==> src/rtl/iz_param_pkg.sv <==
// Shared definitions for the Izhikevich parameter serializer and its loader.
// Frame layout constants, serializer state encoding and default neuron parameters.
package iz_param_pkg;

  localparam int unsigned PARAM_W    = 16;
  localparam int unsigned NUM_PARAMS = 4;
  localparam int unsigned GAP_CYCLES = 2;
  localparam int unsigned FRAME_W    = PARAM_W * NUM_PARAMS;

  typedef enum logic [1:0] {
    IDLE     = 2'd0,
    PREAMBLE = 2'd1,
    SHIFT    = 2'd2,
    GAP      = 2'd3
  } ser_state_e;

  // Default Izhikevich parameters in Q8.8 fixed point.
  localparam logic signed [PARAM_W-1:0] IZ_DEFAULT_A = 16'sd51;
  localparam logic signed [PARAM_W-1:0] IZ_DEFAULT_B = 16'sd51;
  localparam logic signed [PARAM_W-1:0] IZ_DEFAULT_C = -16'sd16640;
  localparam logic signed [PARAM_W-1:0] IZ_DEFAULT_D = 16'sd512;

  function automatic logic [FRAME_W-1:0] pack_frame(
    input logic [PARAM_W-1:0] a,
    input logic [PARAM_W-1:0] b,
    input logic [PARAM_W-1:0] c,
    input logic [PARAM_W-1:0] d
  );
    return {a, b, c, d};
  endfunction

endpackage

==> src/rtl/iz_param_serializer.sv <==
// Serializes four signed parameters MSB-first behind a one-cycle preamble strobe.
// Optional trailing even-parity bit selected by macro IZ_PARAM_SER_PARITY_EN.
module iz_param_serializer
  import iz_param_pkg::*;
(
  input  logic                      clk,
  input  logic                      reset,
  input  logic                      enable,
  input  logic                      start,
  input  logic signed [PARAM_W-1:0] param_a,
  input  logic signed [PARAM_W-1:0] param_b,
  input  logic signed [PARAM_W-1:0] param_c,
  input  logic signed [PARAM_W-1:0] param_d,
  output logic                      serial_data_out,
  output logic                      load_enable_out,
  output logic                      busy,
  output logic                      done
);

  localparam logic [1:0] ST_IDLE     = IDLE;
  localparam logic [1:0] ST_PREAMBLE = PREAMBLE;
  localparam logic [1:0] ST_SHIFT    = SHIFT;
  localparam logic [1:0] ST_GAP      = GAP;

  localparam logic [5:0] CNT_LAST = 6'd63;
  localparam logic [1:0] GAP_LAST = 2'(GAP_CYCLES - 1);

  logic [1:0]         state_q, state_d;
  logic [5:0]         cnt_q, cnt_d;
  logic [1:0]         gap_q, gap_d;
  logic [FRAME_W-1:0] sr_q, sr_d;
  logic               sdo_q, sdo_d;
  logic               le_q, le_d;
  logic               busy_q, busy_d;
  logic               done_q, done_d;
`ifdef IZ_PARAM_SER_PARITY_EN
  logic               par_q, par_d;
  logic               par_sent_q, par_sent_d;
`endif

  always_comb begin
    state_d = state_q;
    cnt_d   = cnt_q;
    gap_d   = gap_q;
    sr_d    = sr_q;
    sdo_d   = sdo_q;
    le_d    = le_q;
    done_d  = 1'b0;
`ifdef IZ_PARAM_SER_PARITY_EN
    par_d      = par_q;
    par_sent_d = par_sent_q;
`endif
    case (state_q)
      ST_IDLE: begin
        sdo_d = 1'b0;
        le_d  = 1'b0;
        if (start) begin
          sr_d    = pack_frame(param_a, param_b, param_c, param_d);
          state_d = ST_PREAMBLE;
          le_d    = 1'b1;
          cnt_d   = '0;
`ifdef IZ_PARAM_SER_PARITY_EN
          par_sent_d = 1'b0;
`endif
        end
      end
      ST_PREAMBLE: begin
        // First data bit leaves on the edge that ends the preamble.
        state_d = ST_SHIFT;
        sdo_d   = sr_q[FRAME_W-1];
        sr_d    = {sr_q[FRAME_W-2:0], 1'b0};
        cnt_d   = '0;
`ifdef IZ_PARAM_SER_PARITY_EN
        par_d = sr_q[FRAME_W-1];
`endif
      end
      ST_SHIFT: begin
        if (cnt_q != CNT_LAST) begin
          sdo_d = sr_q[FRAME_W-1];
          sr_d  = {sr_q[FRAME_W-2:0], 1'b0};
          cnt_d = cnt_q + 6'd1;
`ifdef IZ_PARAM_SER_PARITY_EN
          par_d = par_q ^ sr_q[FRAME_W-1];
`endif
        end else begin
`ifdef IZ_PARAM_SER_PARITY_EN
          if (!par_sent_q) begin
            sdo_d      = par_q;
            par_sent_d = 1'b1;
          end else begin
            state_d = ST_GAP;
            le_d    = 1'b0;
            sdo_d   = 1'b0;
            gap_d   = '0;
            cnt_d   = '0;
          end
`else
          state_d = ST_GAP;
          le_d    = 1'b0;
          sdo_d   = 1'b0;
          gap_d   = '0;
          cnt_d   = '0;
`endif
        end
      end
      ST_GAP: begin
        if (gap_q == GAP_LAST) begin
          state_d = ST_IDLE;
          done_d  = 1'b1;
        end else begin
          gap_d = gap_q + 2'd1;
        end
      end
      default: begin
        state_d = ST_IDLE;
        le_d    = 1'b0;
        sdo_d   = 1'b0;
        cnt_d   = '0;
        gap_d   = '0;
      end
    endcase
    busy_d = (state_d != ST_IDLE);
  end

  always_ff @(posedge clk or negedge reset) begin
    if (!reset) begin
      state_q <= ST_IDLE;
      cnt_q   <= '0;
      gap_q   <= '0;
      sr_q    <= '0;
      sdo_q   <= 1'b0;
      le_q    <= 1'b0;
      busy_q  <= 1'b0;
      done_q  <= 1'b0;
`ifdef IZ_PARAM_SER_PARITY_EN
      par_q      <= 1'b0;
      par_sent_q <= 1'b0;
`endif
    end else if (enable) begin
      state_q <= state_d;
      cnt_q   <= cnt_d;
      gap_q   <= gap_d;
      sr_q    <= sr_d;
      sdo_q   <= sdo_d;
      le_q    <= le_d;
      busy_q  <= busy_d;
      done_q  <= done_d;
`ifdef IZ_PARAM_SER_PARITY_EN
      par_q      <= par_d;
      par_sent_q <= par_sent_d;
`endif
    end
  end

  assign serial_data_out = sdo_q;
  assign load_enable_out = le_q;
  assign busy            = busy_q;
  assign done            = done_q;

endmodule

==> config.mk <==
export PLATFORM = asap7
export DESIGN_NAME = iz_param_serializer
export DESIGN_NICKNAME = d
export VERILOG_FILES = /design/src/rtl/iz_param_pkg.sv /design/src/rtl/iz_param_serializer.sv
export SDC_FILE = /design/constraint.sdc
export NUM_CORES = 1
export LEC_CHECK = 0
export BUFFER_PORTS_ARGS = -buffer_cell BUFx2_ASAP7_75t_R
export CAP_MARGIN = 0
export CORE_UTILIZATION = 40
export CORNER = BC
export DETAILED_ROUTE_END_ITERATION = 8
export SLEW_MARGIN = 15
export SYNTH_ARGS = -nofsm -noshare
export SYNTH_HDL_FRONTEND = slang
export SYNTH_SLANG_ARGS = --single-unit
==> constraint.sdc <==
# times in ps, capacitances in fF
create_clock -name clk -period 260 [get_ports clk]
set_input_delay 39 -clock clk [delete_from_list [all_inputs] [get_ports clk]]
set_output_delay 39 -clock clk [all_outputs]
set_load 5 [all_outputs]
==> results of run 1 <==
[cell usage in the layout (no fill, tap or decap), drive strengths merged]
master,synthesis,layout
AND2,7,7
AND3,4,4
AND4,65,65
AO21,11,11
AO22,2,2
AO32,2,2
AOI21,64,64
AOI22,2,2
AOI221,1,1
BUF,37,101
DFFASRHQN,78,78
INV,16,17
NAND2,67,67
NOR2,4,4
NOR3,2,2
OA21,4,4
OA211,2,2
OAI21,3,3
OAI22,1,1
OR2,65,65
OR3,3,3
OR4,2,2
OR5,2,2
TIEHI,1,78
XNOR2,1,1
[state kept, by name (all words and copies together), names as in the netlist]
name / cells
state_q: 2
sr_q: 64
cnt_q: 6
load_enable_out: 1
gap_q: 2
serial_data_out: 1
done: 1
busy: 1
[logic make-up (layout without fill, tap and decap cells)]
kind of cell	count (synthesis)	after routing	share of synthesized area (%)
xor gates and xnor gates	1	1	0.248
other	1	78	0.0676
DFF	78	78	45.7
and+or+nand+nor	221	221	31.8
AOI/OAI and AO/OA	92	92	16.3
buffers and inverters	53	118	5.94
[worst paths after layout]
check / end / slack [ps] / cells past startpoint
setup reg to reg: sr_q[2] / 26 / 5
max in group asynchronous: cnt_q[1] / 174 / 3
setup / recovery: sr_q[2] / 26 / 5
hold reg to reg: load_enable_out / 39 / 1
hold / removal: state_q[1] / 9 / 2
min in group asynchronous: sr_q[29] / 11 / 2
[metal layers]
layer	up-vias	wire [um]
M7	-	0
M6	0	0
M5	0	65
M4	59	104
M3	216	603
M2	2531	482
M1	1739	-
[per-stage QoR]
stage	utilization, %	setup WS, ps	instance area, um2
after detailed placement	47.4	34.1	74.6
final	48.3	26.1	76.2
after global routing	48.3	24.7	76.2
after floorplan	-	49.1	68.1
after global placement	47.4	36.8	74.6
after CTS	48.3	31.1	76.2
[cell type report]
cell class              count  area [um2]  share of cell area [%]
multi-input cells         314        31.3                    41.1
flip-flops and latches     78        29.6                    38.8
repair buffers             88        7.06                    9.26
tie cells                  78        3.41                    4.48
well taps                  92        2.68                    3.52
clock buffers              13        1.41                    1.86
inverters                  16       0.700                   0.918
clock inverters             1      0.0729                  0.0957
[power by group]
group	internal (mW)	leakage, nW	switching, mW
Combinational	0.543	29.8	0.565
Sequential	0.765	9.37	0.173
Clock	0.129	1.13	0.147
==> impl_metrics.py, run 1 <==
metrics = {
    "synthesis": {
        "yosysUniqueCellTypes": 28,
        "synth_common_cells": "DFFASRHQNx1, NAND2x1, AND4x1, OR2x2, AOI21x1",
        "ys_ff_latch": 78,
        "avgSynthCellArea_um2": 0.145,
        "synthFlopType": "DFFASRHQNx1",
        "ys_warn_count": 1,
        "yosysSeqAreaShare_pct": 45.7,
        "synth_area_um2": 64.8,
        "synth_top_cell_by_area": "DFFASRHQNx1",
        "synthCells": 446,
        "yosysMostFrequentCell": "DFFASRHQNx1",
        "async_flop_share_pct": 100,
        "synth.area.top_cells": "DFFASRHQNx1, AOI21x1, AND4x1",
        "synth_top_cell_area_share_pct": 45.7,
    },
    "routing": {
        "viasPerCell": 6.68,
        "routedWlPerCell_um": 1.85,
        "vias": 4545,
        "remaining_drc_errors": 0,
        "ant_nets": 0,
        "drt-initial-drc-count": 55,
        "routed_wl_um": 1260,
        "first_pass_iters": 4,
    },
    "global_route": {
        "use_m4_pct": 1.93,
        "use_m2_pct": 16.8,
        "use_m3_pct": 14.3,
        "grt_pass1_vias": 4493,
        "grt_usage_pct": 7.40,
        "grt_pass1_wl_um": 2060,
        "overflow": 0,
        "grt_max_degree": 58,
        "gr-max-usage-layer": "M2",
    },
    "die": {
        "fp.dieW_um": 14.7,
        "die_area_um2": 217,
        "ios": 72,
        "die_y_um": 14.7,
        "core_area_um2": 158,
        "core.rowCount": 46,
        "start_util_pct": 41.1,
    },
    "critical_path": {
        "crit_path_end_kind": "register",
        "arrival_ps": 267,
        "crit_path_top_delay_cell": "DFFASRHQNx1",
        "crit_type": "reg2reg",
        "critPathTopFamily": "simple AND/OR/NAND/NOR gates",
        "startpoint_type": "register",
        "crit_buf_inv": 1,
        "cpPeakStageDelay_ps": 57,
        "r2r_start": "cnt_q[0]",
        "cp-startpoint": "cnt_q[0]",
        "critPathMaxFanout": 26,
        "crit_chain": "OR4x1, OR5x1, BUFx3, AND4x1, AOI21x1",
        "crit_required_ps": 293,
    },
    "power": {
        "p_leak_nw": 40.3,
        "power.total_mw": 2.32,
        "vdd_ir_drop_max_uv": 6770,
        "power_density_nw_per_um2": 30500,
    },
    "timing": {
        "fin_skew_ps": 2.61,
        "min_period_ps": 234,
        "fin_setup_tns_ps": 0,
        "final_max_slew_viol_count": 0,
        "holdWs_ps": 8.85,
        "setup_viol": 0,
        "slew_headroom_pct": 70.4,
        "max_freq_ghz": 4.28,
        "rsz0062_at_grt": "no",
        "finalCritPeriodShare_pct": 90.0,
        "worst_pin_slew_ps": 94.8,
        "hold_viol": 0,
    },
    "outcome": {
        "run_status": "finished clean",
    },
    "place": {
        "portBuffers": 71,
        "gp_congestion": 0.543,
        "dpl.hpwl_um": 888,
        "dpl.cell_count": 665,
    },
    "clock_tree": {
        "cts.sinks": 78,
        "htree_levels": 3,
        "cts_resized": 0,
        "ctsHoldBuffers": 1,
        "clk_latency_ps": 46,
        "cts_root_buf": "BUFx4",
        "clk_path_buf_depth": 2,
        "numCtsBuffers": 9,
        "clk_pin_slew_ps": 17,
        "cts_setup_buffers": 0,
        "tritoncts": "done",
    },
    "cells_and_area": {
        "layout-drive-gt1-share_pct": 31.0,
        "fillers": 860,
        "synthToLayoutAreaGrowth_pct": 17.7,
        "antenna_cells": 0,
        "fin_cells": 680,
        "final_nets": 653,
    },
    "min_path": {
        "hold_start": "enable",
        "hold_path.class": "in2reg",
    },
    "job": {
        "drv_cap": 0,
    },
}
No activity file was read; power rests on OpenSTA's default activity.
==> run 2, diff against run 1 <==
Settings changed: CTS_BUF_LIST from default to BUFx16f_ASAP7_75t_R, PLACE_DENSITY from default to 0.59.
==> impl_metrics.py, run 2 (same netlist as run 1, synthesis figures left out) <==
metrics = {
    "outcome": {
        "run_status": "finished clean",
    },
    "timing": {
        "max_freq_ghz": 4.29,
        "setup_viol": 0,
        "min_period_ps": 233,
        "hold_viol": 0,
        "slew_headroom_pct": 60.4,
        "worst_pin_slew_ps": 127,
        "rsz0062_at_grt": "no",
        "fin_setup_tns_ps": 0,
        "fin_skew_ps": 2.61,
        "setup_ws_ps": 26.7,
        "finalCritPeriodShare_pct": 89.7,
        "final_max_slew_viol_count": 0,
    },
    "clock_tree": {
        "cts_resized": 0,
        "cts_setup_buffers": 0,
        "htree_levels": 3,
        "numCtsBuffers": 9,
        "clk_latency_ps": 37,
        "tritoncts": "done",
        "ctsHoldBuffers": 0,
        "clk_pin_slew_ps": 9,
        "cts_root_buf": "BUFx16f",
        "cts.sinks": 78,
        "clk_path_buf_depth": 2,
    },
    "cells_and_area": {
        "fin_cells": 682,
        "reg_top3": "sr_q (64), cnt_q (6)",
        "regMostFlops": "sr_q",
        "layout_common_cells": "DFFASRHQNx1, TIEHIx1, BUFx2, NAND2x1",
        "fillers": 825,
        "layout-drive-gt1-share_pct": 30.8,
        "synthToLayoutAreaGrowth_pct": 20.8,
        "final_nets": 653,
        "antenna_cells": 0,
        "largest_register_ffs": 64,
    },
    "critical_path": {
        "crit_type": "reg2reg",
        "crit_path_end_kind": "register",
        "critPathMaxFanout": 37,
        "crit_required_ps": 281,
        "critPathTopFamily": "simple AND/OR/NAND/NOR gates",
        "cpPeakStageDelay_ps": 52,
        "crit_chain": "OR4x1, OR5x1, BUFx3, AND4x1, AOI21x1",
        "crit_path_top_delay_cell": "DFFASRHQNx1",
        "arrival_ps": 254,
        "startpoint_type": "register",
        "crit_buf_inv": 1,
    },
    "place": {
        "dpl.hpwl_um": 842,
        "portBuffers": 71,
        "dpl.cell_count": 666,
        "place_ws_ps": 31.3,
        "gp_congestion": 0.527,
    },
    "global_route": {
        "grt_pass1_vias": 4362,
        "overflow": 0,
        "grt_pass1_wl_um": 2040,
        "grt_max_degree": 66,
        "grt_usage_pct": 7.34,
    },
    "routing": {
        "first_pass_iters": 4,
        "routed_wl_um": 1240,
        "drt-initial-drc-count": 153,
        "ant_nets": 0,
        "routedWlPerCell_um": 1.82,
        "vias": 4505,
        "viasPerCell": 6.61,
        "remaining_drc_errors": 0,
    },
    "die": {
        "die_area_um2": 217,
        "start_util_pct": 41.1,
        "die_y_um": 14.7,
        "core.rowCount": 46,
        "core_area_um2": 158,
        "fp.dieW_um": 14.7,
        "ios": 72,
    },
    "power": {
        "p_leak_nw": 42.6,
        "power_density_nw_per_um2": 32900,
        "vdd_ir_drop_max_uv": 6220,
        "power.total_mw": 2.57,
    },
    "min_path": {
        "hold_path.class": "in2reg",
    },
    "job": {
        "drv_cap": 0,
    },
}
## run 2: changes by cell type in the layout (fill, tap and decap cells not counted), sizes merged
cell	change
BUF	-4
INV	+6
## run 2: path summary, 6_finish.rpt
| check | start | end | slack, ps | cells after the start |
|---|---|---|---|---|
| worst max-delay path | cnt_q[1] | sr_q[35] | 27 | 5 |
| worst min-delay path | enable | state_q[1] | 20 | 2 |
| worst max register to register | cnt_q[1] | sr_q[35] | 27 | 5 |
| worst min register to register | sr_q[26] | sr_q[26] | 39 | 1 |
| max in group asynchronous | reset | cnt_q[1] | 165 | 2 |
| min in group asynchronous | reset | sr_q[29] | 26 | 1 |
## run 2: power breakdown
group / switching, mW / internal, mW
Clock: 0.195 / 0.323
Combinational: 0.569 / 0.548
Sequential: 0.169 / 0.770
Total: 0.933 / 1.64
## run 2: final cells by class
cell class                      instances  area, um2  area share, %
Multi-Input combinational cell        314       31.3           40.0
Tie cell                               78       3.41           4.36
Timing Repair Buffer                   88       7.25           9.27
Clock buffer                            9       2.89           3.69
Inverter                               16      0.700          0.895
Sequential cell                        78       29.6           37.8
Clock inverter                          7      0.423          0.541
Tap cell                               92       2.68           3.43
## run 2: per-layer routing
metal | vias up | global-route usage, % | share of wire (%) | wire [um]
M7 | - | 0 | 0 | 0
M6 | 0 | 0 | 0 | 0
M5 | 0 | 2.82 | 4.2 | 52
M4 | 52 | 2.20 | 7.2 | 89
M3 | 196 | 14.3 | 48 | 599
M2 | 2516 | 16.8 | 40 | 498
M1 | 1741 | - | - | -
## run 2: worst register-to-register path, stage delays in order (launching register included)
cell         delay (ps)
DFFASRHQNx1          52
OR4x1                41
OR5x1                46
BUFx3                38
AND4x1               32
AOI21x1               9
## run 2: metrics by stage
stage          instance area [um2]  util [%]  hold slack, ps
3_5_place_dp                  74.9      47.5            38.8
2_1_floorplan                 68.1         -            22.1
5_1_grt                       78.2      49.6            17.5
4_1_cts                       78.2      49.6            17.2
3_3_place_gp                  74.9      47.5            38.5
6_report                      78.2      49.6            20.0
==> run 3, diff against run 2 <==
--- a/config.mk
+++ b/config.mk
@@ -6,5 +6,4 @@
 export NUM_CORES = 1
 export LEC_CHECK = 0
-export BUFFER_PORTS_ARGS = -buffer_cell BUFx2_ASAP7_75t_R
 export CAP_MARGIN = 0
 export CORE_UTILIZATION = 40
@@ -12,5 +11,6 @@
 export CTS_BUF_LIST = BUFx16f_ASAP7_75t_R
 export DETAILED_ROUTE_END_ITERATION = 8
-export PLACE_DENSITY = 0.59
+export DONT_BUFFER_PORTS = 1
+export PLACE_DENSITY = 0.55
 export SLEW_MARGIN = 15
 export SYNTH_ARGS = -nofsm -noshare
==> constraint.sdc (replaced) <==
# times in ps, capacitances in fF
create_clock -name clk -period 260 [get_ports clk]
set_input_delay 52 -clock clk [delete_from_list [all_inputs] [get_ports clk]]
set_output_delay 52 -clock clk [all_outputs]
set_load 5 [all_outputs]
==> impl_metrics.py, run 3 (same netlist as run 1, synthesis figures left out) <==
metrics = {
    "clock_tree": {
        "numCtsBuffers": 9,
        "clk_path_buf_depth": 2,
        "tritoncts": "done",
        "cts.sinks": 78,
        "cts_root_buf": "BUFx16f",
        "clk_pin_slew_ps": 9,
        "clk_latency_ps": 38,
        "cts_resized": 0,
        "htree_levels": 3,
    },
    "critical_path": {
        "critPathTopFamily": "simple AND/OR/NAND/NOR gates",
        "r2r_cells": 5,
        "arrival_ps": 269,
        "r2r-end": "sr_q[43]",
        "startpoint_type": "register",
        "r2r_start": "cnt_q[0]",
        "critPathMaxFanout": 52,
        "crit_buf_inv": 1,
        "crit_path_top_delay_cell": "DFFASRHQNx1",
        "crit_chain": "OR4x1, OR5x1, BUFx6f, AND4x1, AOI21x1",
        "crit_path_end_kind": "register",
        "crit_required_ps": 281,
        "reg2reg_slack_ps": 12,
        "crit_type": "reg2reg",
        "cpPeakStageDelay_ps": 55,
    },
    "timing": {
        "worst_pin_slew_ps": 144,
        "final_max_slew_viol_count": 0,
        "rsz0062_at_grt": "no",
        "setup_ws_ps": 11.8,
        "holdWs_ps": 4.40,
        "finalCritPeriodShare_pct": 95.4,
        "fin_setup_tns_ps": 0,
        "setup_viol": 0,
        "min_period_ps": 248,
        "fin_skew_ps": 2.73,
        "max_freq_ghz": 4.03,
        "slew_headroom_pct": 55.1,
        "hold_viol": 0,
    },
    "global_route": {
        "gr-max-usage-layer": "M2",
        "use_m4_pct": 2.30,
        "grt_pass1_wl_um": 1990,
        "grt_usage_pct": 7.20,
        "use_m3_pct": 14.2,
        "overflow": 0,
        "grt_max_degree": 61,
        "use_m2_pct": 15.7,
        "grt_pass1_vias": 4225,
    },
    "min_path": {
        "hold_path.class": "in2async",
    },
    "die": {
        "die_area_um2": 217,
        "ios": 72,
        "start_util_pct": 41.1,
        "fp.dieW_um": 14.7,
        "core.rowCount": 46,
        "core_area_um2": 158,
        "die_y_um": 14.7,
    },
    "cells_and_area": {
        "final_nets": 581,
        "fin_cells": 610,
        "antenna_cells": 0,
        "reg_top3": "sr_q (64), cnt_q (6)",
        "layout_common_cells": "DFFASRHQNx1, TIEHIx1, NAND2x1, OR2x2, AND4x1",
        "final_util_pct": 46.0,
        "layout-drive-gt1-share_pct": 21.2,
        "regMostFlops": "sr_q",
        "synthToLayoutAreaGrowth_pct": 12.0,
        "largest_register_ffs": 64,
    },
    "place": {
        "dpl.hpwl_um": 817,
        "portBuffers": 0,
        "dpl.cell_count": 592,
        "gp_congestion": 0.521,
        "place_ws_ps": 30.3,
    },
    "power": {
        "power_density_nw_per_um2": 34700,
        "p_leak_nw": 38.9,
        "vdd_ir_drop_max_uv": 8480,
    },
    "routing": {
        "vias": 4260,
        "viasPerCell": 6.98,
        "drt-initial-drc-count": 101,
        "ant_nets": 0,
        "first_pass_iters": 4,
        "routedWlPerCell_um": 2.03,
        "remaining_drc_errors": 0,
        "routed_wl_um": 1240,
    },
    "outcome": {
        "run_status": "finished clean",
    },
    "job": {
        "drv_cap": 0,
    },
}
[run 3: cell count changes in the layout (fill, tap and decap cells not counted)]
cell | previous run | this run
BUFx2 | 71 | 2
BUFx6f | 10 | 4
BUFx3 | 7 | 10
INVx2 | 3 | 4
INVx3 | 1 | 0
[run 3: worst max path at each step]
stage              from  cells past startpoint  endpoint  slack (ps)
6_report       cnt_q[0]                      5  sr_q[43]          12
5_1_grt        cnt_q[0]                      5  sr_q[46]          13
4_1_cts        cnt_q[0]                      5  sr_q[35]          28
3_5_place_dp   cnt_q[0]                      5  sr_q[35]          30
3_3_place_gp   cnt_q[0]                      5  sr_q[33]          32
2_1_floorplan  cnt_q[0]                      6  sr_q[63]          49
[run 3: report_power, final]
part	switching, mW	internal (mW)
Clock	0.198	0.322
Sequential	0.176	0.770
Combinational	0.540	0.509
Total	0.914	1.60
[run 3: cell type report]
| cell class | count | area (um2) |
|---|---|---|
| Clock inverter | 7 | 0.408 |
| Clock buffer | 9 | 2.89 |
| Fill cell | 812 | 85.1 |
| Inverter | 16 | 0.700 |
| Tie cell | 78 | 3.41 |
| Multi-Input combinational cell | 314 | 31.3 |
| Sequential cell | 78 | 29.6 |
| Tap cell | 92 | 2.68 |
| Timing Repair Buffer | 16 | 1.60 |
[run 3: per-stage QoR]
step / power, mW / instance area [um2]
finish: 2.52 / 72.6
global route: 2.60 / 72.6
CTS: 2.53 / 72.6
detailed placement: 2.01 / 69.1
global placement: 1.99 / 69.1
floorplan: 1.93 / 68.1
[run 3: per-layer routing]
metal	up-vias	routed length, um
M1	1597	-
M2	2422	480
M3	186	602
M4	55	85
M5	0	70
M6	0	0
M7	-	0
[run 3: worst reg2reg max path, stage by stage (launching register included)]
cell         delay [ps]
DFFASRHQNx1          55
OR4x1                42
OR5x1                50
BUFx6f               31
AND4x1               45
AOI21x1               9
[run 3: timing repair]
item                                   CTS  global route
hold buffers                             2             0
setup buffers                            0             0
endpoints found under the hold margin   19             0
